$ cat config.mk
export PLATFORM = ihp-sg13g2
export DESIGN_NAME = bcd_convertidor_secuencial
export DESIGN_NICKNAME = d
export VERILOG_FILES = /design/src/rtl/bcd_convertidor_secuencial.sv
export SDC_FILE = /design/constraint.sdc
export NUM_CORES = 1
export LEC_CHECK = 0
export BUFFER_PORTS_ARGS = -buffer_cell sg13g2_buf_2
export CORE_MARGIN = 22
export CORE_UTILIZATION = 45
export CTS_BUF_LIST = sg13g2_buf_8
export CTS_CLUSTER_DIAMETER = 150
export DETAILED_ROUTE_END_ITERATION = 8
export PLACE_DENSITY = 0.71
export SLEW_MARGIN = 20
export SYNTH_ARGS = -nofsm -noshare
export SYNTH_HDL_FRONTEND = slang
export SYNTH_SLANG_ARGS = --single-unit
$ cat constraint.sdc
create_clock -name clk -period 1.3 [get_ports clk]
set_clock_uncertainty 0.05 [all_clocks]
set_input_delay 0.065 -clock clk [delete_from_list [all_inputs] [get_ports clk]]
set_output_delay 0.065 -clock clk [all_outputs]
set_load 0.02 [all_outputs]
$ cat src/rtl/bcd_convertidor_secuencial.sv
// Iterative binary-to-BCD converter (shift-and-add-3, one input bit per cycle)
// with overflow flag and active-low seven-segment outputs with leading-zero blanking.
module bcd_convertidor_secuencial #(
  parameter int BIN_W  = 10,
  parameter int DIGITS = 4
) (
  input  logic                  clk,
  input  logic                  rst,
  input  logic                  start,
  input  logic [BIN_W-1:0]      bin_in,
  input  logic                  blank_lz,
  output logic                  busy,
  output logic                  done,
  output logic [4*DIGITS-1:0]   bcd_out,
  output logic                  overflow,
  output logic [7*DIGITS-1:0]   seg_out
);

  localparam int BCD_W = 4 * DIGITS;
  localparam int CNT_W = $clog2(BIN_W + 1);

  typedef enum logic {IDLE, CONV} state_t;

  state_t             state, state_nxt;
  logic [BIN_W-1:0]   bin_sr, bin_sr_nxt;
  logic [BCD_W-1:0]   bcd_sr, bcd_sr_nxt, bcd_adj, bcd_out_nxt;
  logic [CNT_W-1:0]   cnt, cnt_nxt;
  logic               ovf_sticky, ovf_sticky_nxt;
  logic               overflow_nxt, done_nxt;
  logic               nz_above;
  logic [3:0]         seg_digit;

  function automatic logic [3:0] add3(input logic [3:0] d);
    return (d >= 4'd5) ? d + 4'd3 : d;
  endfunction

  // Segment order {g,f,e,d,c,b,a}, active low
  function automatic logic [6:0] seg7(input logic [3:0] d);
    case (d)
      4'd0:    return 7'b1000000;
      4'd1:    return 7'b1111001;
      4'd2:    return 7'b0100100;
      4'd3:    return 7'b0110000;
      4'd4:    return 7'b0011001;
      4'd5:    return 7'b0010010;
      4'd6:    return 7'b0000010;
      4'd7:    return 7'b1111000;
      4'd8:    return 7'b0000000;
      4'd9:    return 7'b0010000;
      default: return 7'b1111111;
    endcase
  endfunction

  always_comb begin
    bcd_adj = '0;
    for (int i = 0; i < DIGITS; i++)
      bcd_adj[4*i +: 4] = add3(bcd_sr[4*i +: 4]);
  end

  always_comb begin
    state_nxt      = state;
    bin_sr_nxt     = bin_sr;
    bcd_sr_nxt     = bcd_sr;
    cnt_nxt        = cnt;
    ovf_sticky_nxt = ovf_sticky;
    bcd_out_nxt    = bcd_out;
    overflow_nxt   = overflow;
    done_nxt       = 1'b0;
    case (state)
      IDLE: begin
        if (start) begin
          state_nxt      = CONV;
          bin_sr_nxt     = bin_in;
          bcd_sr_nxt     = '0;
          cnt_nxt        = '0;
          ovf_sticky_nxt = 1'b0;
        end
      end
      CONV: begin
        // A 1 shifted out of the top digit means the value no longer fits
        bcd_sr_nxt     = {bcd_adj[BCD_W-2:0], bin_sr[BIN_W-1]};
        bin_sr_nxt     = {bin_sr[BIN_W-2:0], 1'b0};
        ovf_sticky_nxt = ovf_sticky | bcd_adj[BCD_W-1];
        cnt_nxt        = cnt + CNT_W'(1);
        if (cnt_nxt == CNT_W'(BIN_W)) begin
          bcd_out_nxt  = bcd_sr_nxt;
          overflow_nxt = ovf_sticky_nxt;
          done_nxt     = 1'b1;
          state_nxt    = IDLE;
        end
      end
      default: state_nxt = IDLE;
    endcase
  end

  always_ff @(posedge clk or posedge rst) begin
    if (rst) begin
      state      <= IDLE;
      bin_sr     <= '0;
      bcd_sr     <= '0;
      cnt        <= '0;
      ovf_sticky <= 1'b0;
      bcd_out    <= '0;
      overflow   <= 1'b0;
      done       <= 1'b0;
    end else begin
      state      <= state_nxt;
      bin_sr     <= bin_sr_nxt;
      bcd_sr     <= bcd_sr_nxt;
      cnt        <= cnt_nxt;
      ovf_sticky <= ovf_sticky_nxt;
      bcd_out    <= bcd_out_nxt;
      overflow   <= overflow_nxt;
      done       <= done_nxt;
    end
  end

  assign busy = (state == CONV);

  // Walk from the most significant digit down; digit 0 is always shown
  always_comb begin
    nz_above  = 1'b0;
    seg_digit = '0;
    seg_out   = '1;
    for (int i = DIGITS - 1; i >= 0; i--) begin
      seg_digit = bcd_out[4*i +: 4];
      nz_above  = nz_above | (seg_digit != 4'd0);
      if (blank_lz && !nz_above && (i != 0))
        seg_out[7*i +: 7] = 7'b1111111;
      else
        seg_out[7*i +: 7] = seg7(seg_digit);
    end
  end

endmodule

==> results of run 1 <==
flip-flops by register name, indices dropped and copies added, names as in the netlist:
| register | cells |
|---|---|
| bcd_sr | 16 |
| done | 1 |
| ovf_sticky | 1 |
| busy | 1 |
| overflow | 1 |
| bcd_out | 16 |
| bin_sr | 10 |
| cnt | 4 |
cells in the final DEF (no fill, tap or decap):
master and instances:
a21o_1 4, a21oi_1 52, a22oi_1 14, and2_1 4, buf_1 38, buf_2 67, buf_8 10, dfrbpq_1 45
dfrbpq_2 5, inv_1 21, mux2_1 7, nand2_1 51, nand2b_1 10, nand2b_2 1, nand3_1 8, nor2_1 36
nor2_2 1, nor2b_1 10, nor3_1 8, nor3_2 6, nor4_1 1, nor4_2 2, o21ai_1 57, or2_1 7
or2_2 2, or4_1 1, xnor2_1 7, xor2_1 1
worst reg2reg max path, stage delays in order (launching register included):
cell and delay, ns:
dfrbpq_1 0.22, nand2b_1 0.12, nor3_2 0.20, buf_1 0.21, mux2_1 0.19
Yosys cell counts, drive strengths merged:
cell     n  share of area
or4      1         0.0026
dfrbpq  50           0.44
a21oi   52          0.086
nand2b  11          0.019
inv     15          0.015
a22oi   14          0.028
xor2     1         0.0026
or2      9          0.015
nor4     3         0.0099
xnor2    7          0.018
buf     25          0.054
nor2    37          0.049
and2     4         0.0066
nand3    8          0.013
a21o     4         0.0092
nor3    14          0.026
mux2     7          0.023
nor2b   10          0.016
nand2   51          0.067
o21ai   57          0.094
area by class of cell:
type	count	share of cell area
clock buffers	9	0.0332
repair buffers	106	0.142
clock inverters	6	0.00510
flip-flops and latches	50	0.384
multi-input cells	290	0.423
inverters	15	0.0128
how the worst max path moves through the flow:
stage | cells after the start | slack [ns] | end
after global routing | 6 | 0.003 | seg_out[8]
after global placement | 5 | 0.21 | seg_out[10]
after floorplan | 1 | 0.10 | bcd_out[0]
after CTS | 6 | 0.0005 | seg_out[15]
after detailed placement | 4 | 0.19 | bcd_out[0]
final | 6 | 0.08 | seg_out[7]
report_power, final:
part           total [uW]  internal [uW]  switching (uW)
clock network         900            523             376
logic                3950           1610            2340
registers            3440           3000             444
kinds of logic (layout without fill, tap and decap cells):
logic type                Yosys count  after routing  share of synthesized area
and+or+nand+nor                   148            148                      0.226
AOI/OAI and AO/OA                 127            127                      0.216
xor gates and xnor gates            8              8                     0.0211
muxes                               7              7                     0.0231
DFF                                50             50                      0.445
buffers and inverters              40            136                     0.0686
metrics by stage:
step / instances / total power, uW / util / hold slack (ns)
2_1_floorplan: 380 / 6140 / - / 0.121
3_3_place_gp: 455 / 7240 / 0.501 / 0.199
3_5_place_dp: 455 / 7340 / 0.501 / 0.201
4_1_cts: 471 / 8270 / 0.522 / 0.0138
5_1_grt: 476 / 8860 / 0.529 / 0.0118
6_report: 476 / 8290 / 0.529 / 0.0183
timing repair:
action	in CTS	in global routing
setup endpoints to repair	3	9
resized for setup	1	10
setup buffers	1	5
pin swaps	1	4
layer usage:
| metal | part of all wire | global-route usage |
|---|---|---|
| Metal4 | 0.017 | 0 |
| Metal2 | 0.55 | 0.151 |
| Metal5 | 0.00019 | 0 |
| Metal3 | 0.43 | 0.0902 |
==> flow_metrics.env, run 1 <==
export IMPL_ys_seq_elements=50
export IMPL_numCtsBuffers=9
export IMPL_dieHeight_um=155
export IMPL_max_slew_margin=0.903
export IMPL_seqCellArea_um2=2460
export IMPL_cp_data_arrival_time_ns=1.11
export IMPL_clkTransAtPathRegs_ns=0.03
export IMPL_critical_path_class="flip-flop to output pin"
export IMPL_finalHoldViolCount=0
export IMPL_cp_required_ns=1.19
export IMPL_ctsRootBufferMaster="buf_8"
export IMPL_rows=29
export IMPL_path_max_fanout=8
export IMPL_critical_path_max_stage_delay_ns=0.21
export IMPL_grt_max_degree=9
export IMPL_layout_drive_gt1_share=0.197
export IMPL_path_buf_inv=2
export IMPL_min_path_type="input port to flip-flop"
export IMPL_wl_metal4_um=176
export IMPL_grt_ovfl_total=0
export IMPL_setup_viol=0
export IMPL_holdBufCountCts=0
export IMPL_r2r_setup_slack_ns=0.19
export IMPL_synth_cell_types=28
export IMPL_pre_cts_ws_ns=0.188
export IMPL_reg2reg_to="bcd_out[0]"
export IMPL_firstDrtPassIters=4
export IMPL_area_growth_pct=16.2
export IMPL_r2r_start="cnt[0]"
export IMPL_max_slew_worst_pin_slew_ns=0.243
export IMPL_drv_fanout=0
export IMPL_ys_seq_area_frac=0.445
export IMPL_multi_input_comb_area_um2=2710
export IMPL_min_from="bin_in[0]"
export IMPL_h_tree_depth=3
export IMPL_rsz0062_at_grt="no"
export IMPL_power_density_nw_per_um2=1300
export IMPL_cp_top_family="simple AND/OR/NAND/NOR gates"
export IMPL_crit_chain="or2_2 > nor4_2 > buf_2 > nor4_2 > nor3_2 > buf_2"
export IMPL_cts_tree="done"
export IMPL_maxCapViolations=0
export IMPL_ios=61
export IMPL_vdd_drop_max_mv=16.3
export IMPL_clock_sinks=50
export IMPL_ys_warn_count=1
export IMPL_die_w_um=155
export IMPL_wl_metal2_mm=5.75
export IMPL_hpwlAfterDp_mm=8.05
export IMPL_cts_max_path_buffers=2
export IMPL_syn_area_um2=5500
export IMPL_postSynthAreaPerCell_um2=14.5
export IMPL_fin_area_um2=6400
export IMPL_vias_per_cell=6.07
export IMPL_vias=2889
export IMPL_cp_start_kind="flip-flop"
export IMPL_grt_pass1_vias=2773
export IMPL_drv_slew=0
export IMPL_place_congestion=0.511
export IMPL_diodes=0
export IMPL_syn_num_nets=394
export IMPL_postPlaceCellArea_um2=6070
export IMPL_grt_usage=0.0584
export IMPL_hold_depth=3
export IMPL_ant_nets=0
export IMPL_run_status="finished, final reports clean"
export IMPL_reg2regPathDepth=4
export IMPL_port_buffers=60
export IMPL_nWellTaps=0
export IMPL_worstSetupEndpointType="output pin"
export IMPL_drt_iter0_drc=164
export IMPL_grt_pass1_wl_mm=16.6
export IMPL_antenna_found_initial=0
export IMPL_worstHoldEndpoint="bin_sr[0]"
export IMPL_period_minus_slack_ns=1.22
export IMPL_wl_metal3_mm=4.44
export IMPL_tns_ns=0
export IMPL_fin_nets=486
export IMPL_wirelength_mm=10.4
export IMPL_core_area_um2=12100
export IMPL_syn_inst=380
export IMPL_leakage_uw=0.383
export IMPL_startpoint="bcd_out[12]"
export IMPL_dieArea_um2=23900
export IMPL_max_freq_mhz=818
export IMPL_insertion_delay_ns=0.17
export IMPL_critPathSlowestCell="dfrbpq_2"
export IMPL_fillCellCount=725
export IMPL_wl_per_cell_um=21.8
export IMPL_drcViolationCount=0
export IMPL_setup_slack_ns=0.0778
export IMPL_start_util=0.455
export IMPL_post_route_period_util=0.940
Power figures use the tool's default switching activity.
==> run 2: changes to the inputs <==
--- a/config.mk
+++ b/config.mk
@@ -11,7 +11,7 @@
 export CTS_BUF_LIST = sg13g2_buf_8
 export CTS_CLUSTER_DIAMETER = 150
 export DETAILED_ROUTE_END_ITERATION = 8
-export PLACE_DENSITY = 0.71
+export PLACE_DENSITY = 0.74
 export SLEW_MARGIN = 20
 export SYNTH_ARGS = -nofsm -noshare
 export SYNTH_HDL_FRONTEND = slang
==> constraint.sdc (replaced) <==
create_clock -name clk -period 1.1 [get_ports clk]
set_clock_uncertainty 0.05 [all_clocks]
set_input_delay 0.055 -clock clk [delete_from_list [all_inputs] [get_ports clk]]
set_output_delay 0.055 -clock clk [all_outputs]
set_load 0.02 [all_outputs]
==> run 2 against run 1 <==
The flow now finishes with violations (negative setup slack). Setup slack got worse by 0.18 ns. Clock-buffer cell count did not move. Clock power up 19%. Global-route usage is 0.075 points lower. Core utilization is 1.7 points higher. Critical path depth stayed put. First-iteration DRC count decreased by 14%. Cell area increased by 3.2%. Total power increased by 21%. Critical path type unchanged. Highest routed layer is now Metal4.
==> flow_metrics.env, run 2 (synthesis results as in run 1) <==
export IMPL_run_status="finished with violations"
export IMPL_violations="negative setup slack"
export IMPL_die_w_um=155
export IMPL_grt_max_degree=9
export IMPL_vias_per_cell=5.87
export IMPL_cpMostUsedCell="buf_2"
export IMPL_cp_start_kind="flip-flop"
export IMPL_max_slew_worst_pin_slew_ns=0.225
export IMPL_firstDrtPassIters=4
export IMPL_start_util=0.455
export IMPL_dieHeight_um=155
export IMPL_wirelength_mm=10.4
export IMPL_fillCellCount=700
export IMPL_insertion_delay_ns=0.17
export IMPL_dp_cells=467
export IMPL_crit_chain="or4_1 > nor4_2 > buf_2 > a22oi_1 > o21ai_1 > buf_2"
export IMPL_wl_metal3_mm=4.55
export IMPL_clkTransAtPathRegs_ns=0.03
export IMPL_min_path_type="input port to flip-flop"
export IMPL_vias=2870
export IMPL_max_freq_mhz=833
export IMPL_maxCapViolations=0
export IMPL_diodes=0
export IMPL_antenna_found_initial=0
export IMPL_max_slew_margin=0.910
export IMPL_post_route_period_util=1.09
export IMPL_finalHoldViolCount=0
export IMPL_drv_slew=0
export IMPL_critPathSlowestCell="or4_1"
export IMPL_cp_required_ns=1.00
export IMPL_fin_cells=489
export IMPL_cp_data_arrival_time_ns=1.10
export IMPL_cts_max_path_buffers=2
export IMPL_place_congestion=0.508
export IMPL_drt_iter0_drc=141
export IMPL_final_common_cell="buf_2"
export IMPL_worstSetupEndpointType="output pin"
export IMPL_tns_ns=-0.493
export IMPL_reg_largest_list="bcd_out (16), bcd_sr (16), bin_sr (10)"
export IMPL_postPlaceCellArea_um2=6180
export IMPL_setup_slack_ns=-0.101
export IMPL_path_buf_inv=2
export IMPL_numCtsBuffers=9
export IMPL_ant_nets=0
export IMPL_layout_drive_gt1_share=0.221
export IMPL_rows=29
export IMPL_maxUsedRoutingLayer="Metal4"
export IMPL_port_buffers=60
export IMPL_drcViolationCount=0
export IMPL_rsz0062_at_grt="yes"
export IMPL_clock_sinks=50
export IMPL_grt_ovfl_total=0
export IMPL_critical_path_max_stage_delay_ns=0.23
export IMPL_dieArea_um2=23900
export IMPL_vdd_drop_max_mv=11.2
export IMPL_power_density_nw_per_um2=1520
export IMPL_wl_metal4_um=171
export IMPL_finalPower_uw=10100
export IMPL_leakage_uw=0.379
export IMPL_nWellTaps=0
export IMPL_period_minus_slack_ns=1.20
export IMPL_whs_ns=0.0369
export IMPL_cts_tree="done"
export IMPL_fin_area_um2=6600
export IMPL_fin_nets=499
export IMPL_drv_fanout=0
export IMPL_grt_pass1_vias=2763
export IMPL_ios=61
export IMPL_ctsRootBufferMaster="buf_8"
export IMPL_critical_path_class="flip-flop to output pin"
export IMPL_grt_usage=0.0577
export IMPL_path_max_fanout=4
export IMPL_wl_per_cell_um=21.3
export IMPL_mostFrequentLayoutCells="73 x buf_2, 57 x o21ai_1, 51 x nand2_1, 48 x a21oi_1, 48 x dfrbpq_1"
export IMPL_core_area_um2=12100
export IMPL_setup_viol=11
export IMPL_cp_top_family="simple AND/OR/NAND/NOR gates"
export IMPL_grt_pass1_wl_mm=16.3
export IMPL_wl_metal2_mm=5.67
export IMPL_area_growth_pct=19.9
export IMPL_hpwlAfterDp_mm=8.02
export IMPL_h_tree_depth=3
==> run 2: changes by cell type in the layout (fill, tap and decap cells not counted), sizes merged <==
cell         before  now
buf             115  127
dlygate4sd3       0    1
==> run 2: tightest hold or removal path, cell delays in order <==
cell and delay (ns):
buf_2 0.06, a21oi_1 0.07, o21ai_1 0.05
==> run 2: power by group <==
part,switching (uW),internal (uW)
sequential,505,3530
combinational,2850,2110
clock,448,618
total,3800,6260
==> run 2: routing by layer <==
metal	track usage	up-vias
Metal5	0	-
Metal3	0.0928	41
Metal4	0	0
Metal1	-	1553
Metal2	0.144	1276
==> run 2: worst paths after layout <==
path,start,end,slack (ns),cells past startpoint
max,bcd_out[8],seg_out[8],-0.10,6
min,bin_in[2],bin_sr[2],0.04,3
max reg2reg,cnt[0],bcd_out[7],0.10,4
min reg2reg,ovf_sticky,ovf_sticky,0.23,2
max in group asynchronous,rst,bcd_sr[10],0.57,4
min in group asynchronous,rst,bin_sr[0],0.10,2
==> run 2: area by class of cell <==
class                      count  area, um2  area share
multi-input combinational    290       2730       0.413
sequential                    50       2450       0.372
timing repair buffer         119       1090       0.166
clock buffer                   9        212      0.0322
inverter                      15       85.3      0.0129
clock inverter                 6       32.7     0.00495
==> run 2: what timing repair did <==
action | CTS | global route
hold endpoints to repair | 1 | 0
hold buffers | 1 | 0
pin swaps | 8 | 10
setup buffers | 2 | 4
setup endpoints to repair | 12 | 20
gates resized for setup | 4 | 21
==> run 2: stage by stage <==
step | utilization | setup slack, ns
floorplan | - | -0.0172
global placement | 0.510 | 0.0724
detailed placement | 0.510 | 0.0543
CTS | 0.534 | -0.130
global route | 0.546 | -0.201
finish | 0.546 | -0.101
==> run 3: changes to the inputs <==
--- a/config.mk
+++ b/config.mk
@@ -5,13 +5,14 @@
 export SDC_FILE = /design/constraint.sdc
 export NUM_CORES = 1
 export LEC_CHECK = 0
+export ABC_CLOCK_PERIOD_IN_PS = 1200
 export BUFFER_PORTS_ARGS = -buffer_cell sg13g2_buf_2
 export CORE_MARGIN = 22
-export CORE_UTILIZATION = 45
+export CORE_UTILIZATION = 25
 export CTS_BUF_LIST = sg13g2_buf_8
 export CTS_CLUSTER_DIAMETER = 150
 export DETAILED_ROUTE_END_ITERATION = 8
-export PLACE_DENSITY = 0.74
+export PLACE_DENSITY = 0.46
 export SLEW_MARGIN = 20
 export SYNTH_ARGS = -nofsm -noshare
 export SYNTH_HDL_FRONTEND = slang
==> constraint.sdc (replaced) <==
create_clock -name clk -period 1.2 [get_ports clk]
set_clock_uncertainty 0.05 [all_clocks]
set_input_delay 0.06 -clock clk [delete_from_list [all_inputs] [get_ports clk]]
set_output_delay 0.06 -clock clk [all_outputs]
set_load 0.02 [all_outputs]
==> run 3 against run 2 <==
The flow now finishes without violations. Cell count decreased by 0.82%. Sequential power is 8.4% lower. Critical path depth unchanged. Largest cell class unchanged. Largest power group unchanged.
==> flow_metrics.env, run 3 (synthesis results as in run 1) <==
export IMPL_power_density_nw_per_um2=1400
export IMPL_period_minus_slack_ns=1.18
export IMPL_cts_tree="done"
export IMPL_p_int_uw=5690
export IMPL_finalHoldViolCount=0
export IMPL_port_buffers=60
export IMPL_cpMostUsedCell="buf_2"
export IMPL_worstHoldEndpoint="bin_sr[7]"
export IMPL_grt_ovfl_total=0
export IMPL_ios=61
export IMPL_r2r_start="cnt[1]"
export IMPL_area_growth_pct=19.4
export IMPL_r2r_setup_slack_ns=0.17
export IMPL_leakage_uw=0.974
export IMPL_swShare=0.380
export IMPL_clock_sinks=50
export IMPL_metal2_usage=0.0944
export IMPL_cts_max_path_buffers=2
export IMPL_wirelength_mm=11.1
export IMPL_grt_pass1_wl_mm=17.6
export IMPL_seqPwrFrac=0.404
export IMPL_start_util=0.253
export IMPL_hpwlAfterDp_mm=8.57
export IMPL_seqCellArea_um2=2450
export IMPL_max_slew_margin=0.907
export IMPL_tns_ns=0
export IMPL_vdd_drop_max_mv=11.4
export IMPL_reg2reg_to="bcd_out[7]"
export IMPL_cp_start_kind="flip-flop"
export IMPL_grt_usage=0.0406
export IMPL_ant_nets=0
export IMPL_setup_viol=0
export IMPL_reg2regPathDepth=5
export IMPL_mostFrequentLayoutCells="71 x buf_2, 57 x o21ai_1, 51 x a21oi_1, 50 x nand2_1, 47 x dfrbpq_1"
export IMPL_whs_ns=0.0422
export IMPL_fillCellCount=1511
export IMPL_vias_per_cell=5.91
export IMPL_wl_per_cell_um=22.9
export IMPL_dieHeight_um=192
export IMPL_p_switching_uw=3490
export IMPL_layout_drive_gt1_share=0.223
export IMPL_die_w_um=192
export IMPL_min_from="bin_in[7]"
export IMPL_clkTransAtPathRegs_ns=0.03
export IMPL_grt_max_degree=9
export IMPL_clkPwrFrac=0.109
export IMPL_critical_path_class="flip-flop to output pin"
export IMPL_fin_nets=495
export IMPL_vias=2866
export IMPL_busiest_layer="Metal2"
export IMPL_reg_largest_list="bcd_out (16), bcd_sr (16), bin_sr (10)"
export IMPL_cp_required_ns=1.09
export IMPL_insertion_delay_ns=0.18
export IMPL_drt_iter0_drc=110
export IMPL_maxCapViolations=0
export IMPL_numCtsBuffers=9
export IMPL_run_status="finished, final reports clean"
export IMPL_crit_chain="or4_1 > nor4_2 > buf_2 > a22oi_1 > o21ai_1 > buf_2"
export IMPL_critPathSlowestCell="or4_1"
export IMPL_use_metal4=0
export IMPL_worstSetupEndpointType="output pin"
export IMPL_post_route_period_util=0.982
export IMPL_h_tree_depth=3
export IMPL_path_max_fanout=4
export IMPL_drv_slew=0
export IMPL_multi_input_comb_area_um2=2740
export IMPL_drcViolationCount=0
export IMPL_max_freq_mhz=849
export IMPL_rsz0062_at_grt="yes"
export IMPL_comb_power_share=0.487
export IMPL_final_common_cell="buf_2"
export IMPL_core_area_um2=21800
export IMPL_drv_fanout=0
export IMPL_diodes=0
export IMPL_firstDrtPassIters=6
export IMPL_min_path_type="input port to flip-flop"
export IMPL_grt_pass1_vias=2910
export IMPL_cp_data_arrival_time_ns=1.07
export IMPL_rows=39
export IMPL_metal3_usage=0.0703
export IMPL_antenna_found_initial=0
export IMPL_place_congestion=0.510
export IMPL_nWellTaps=0
export IMPL_hold_depth=3
export IMPL_dieArea_um2=37000
export IMPL_max_slew_worst_pin_slew_ns=0.234
export IMPL_critical_path_max_stage_delay_ns=0.22
export IMPL_ctsRootBufferMaster="buf_8"
run 3: cell count changes in the layout (fill, tap and decap cells not counted), moves of 2 or more:
cell	delta
a21oi_1	+3
a21oi_2	-3
buf_1	-3
buf_4	+3
buf_2	-2
buf_8	-2
nor3_1	-2
nor3_2	+2
run 3: final cells by class:
cell class              count  share of cell area
multi-input cells         290               0.417
flip-flops and latches     50               0.374
repair buffers            115               0.160
clock buffers               9              0.0323
inverters                  15              0.0127
clock inverters             6             0.00497
run 3: metal layers:
| metal | wire, um | up-vias |
|---|---|---|
| Metal1 | - | 1553 |
| Metal2 | 5610 | 1299 |
| Metal3 | 5480 | 12 |
| Metal4 | 23 | 2 |
| Metal5 | 1 | - |
run 3: critical path, delay by kind of cell, from the launching register on:
family	cells	cell delay, ns
simple gates	2	0.31
buf+inv	2	0.25
flops	1	0.17
compound gates	2	0.16
run 3: stage by stage:
stage               power (uW)  setup WS (ns)  utilization  cells  cell area, um2
floorplan                 6650        0.00758            -    380            5500
global placement          8030          0.119        0.282    462            6150
detailed placement        8060         0.0979        0.282    462            6150
CTS                       9130        -0.0389        0.296    482            6450
global route              9860        -0.0637        0.302    485            6570
finish                    9170         0.0215        0.302    485            6570
run 3: worst max path at each step:
stage	start	cells after the start	end	slack (ns)
after floorplan	rst	1	bcd_out[0]	0.008
after global placement	bcd_out[8]	5	seg_out[8]	0.12
after detailed placement	bcd_out[8]	5	seg_out[10]	0.1
after CTS	bcd_out[9]	6	seg_out[8]	-0.04
after global routing	bcd_out[9]	6	seg_out[8]	-0.06
final	bcd_out[9]	6	seg_out[8]	0.02
run 3: what timing repair did:
action / in CTS / in global routing
gates resized for setup: 3 / 23
endpoints found under the setup margin: 9 / 16
pin swaps: 7 / 4
setup buffers: 4 / 3
endpoints found under the hold margin: 1 / 0
hold buffers: 1 / 0
run 3: power groups by stage:
stage          registers [uW]  clock network, uW  logic (uW)
6_report                 3700                999        4470
5_1_grt                  3790               1100        4970
4_1_cts                  3710               1030        4380
3_5_place_dp             3730                  0        4330
3_3_place_gp             3720                  0        4320
2_1_floorplan            3760                  0        2880
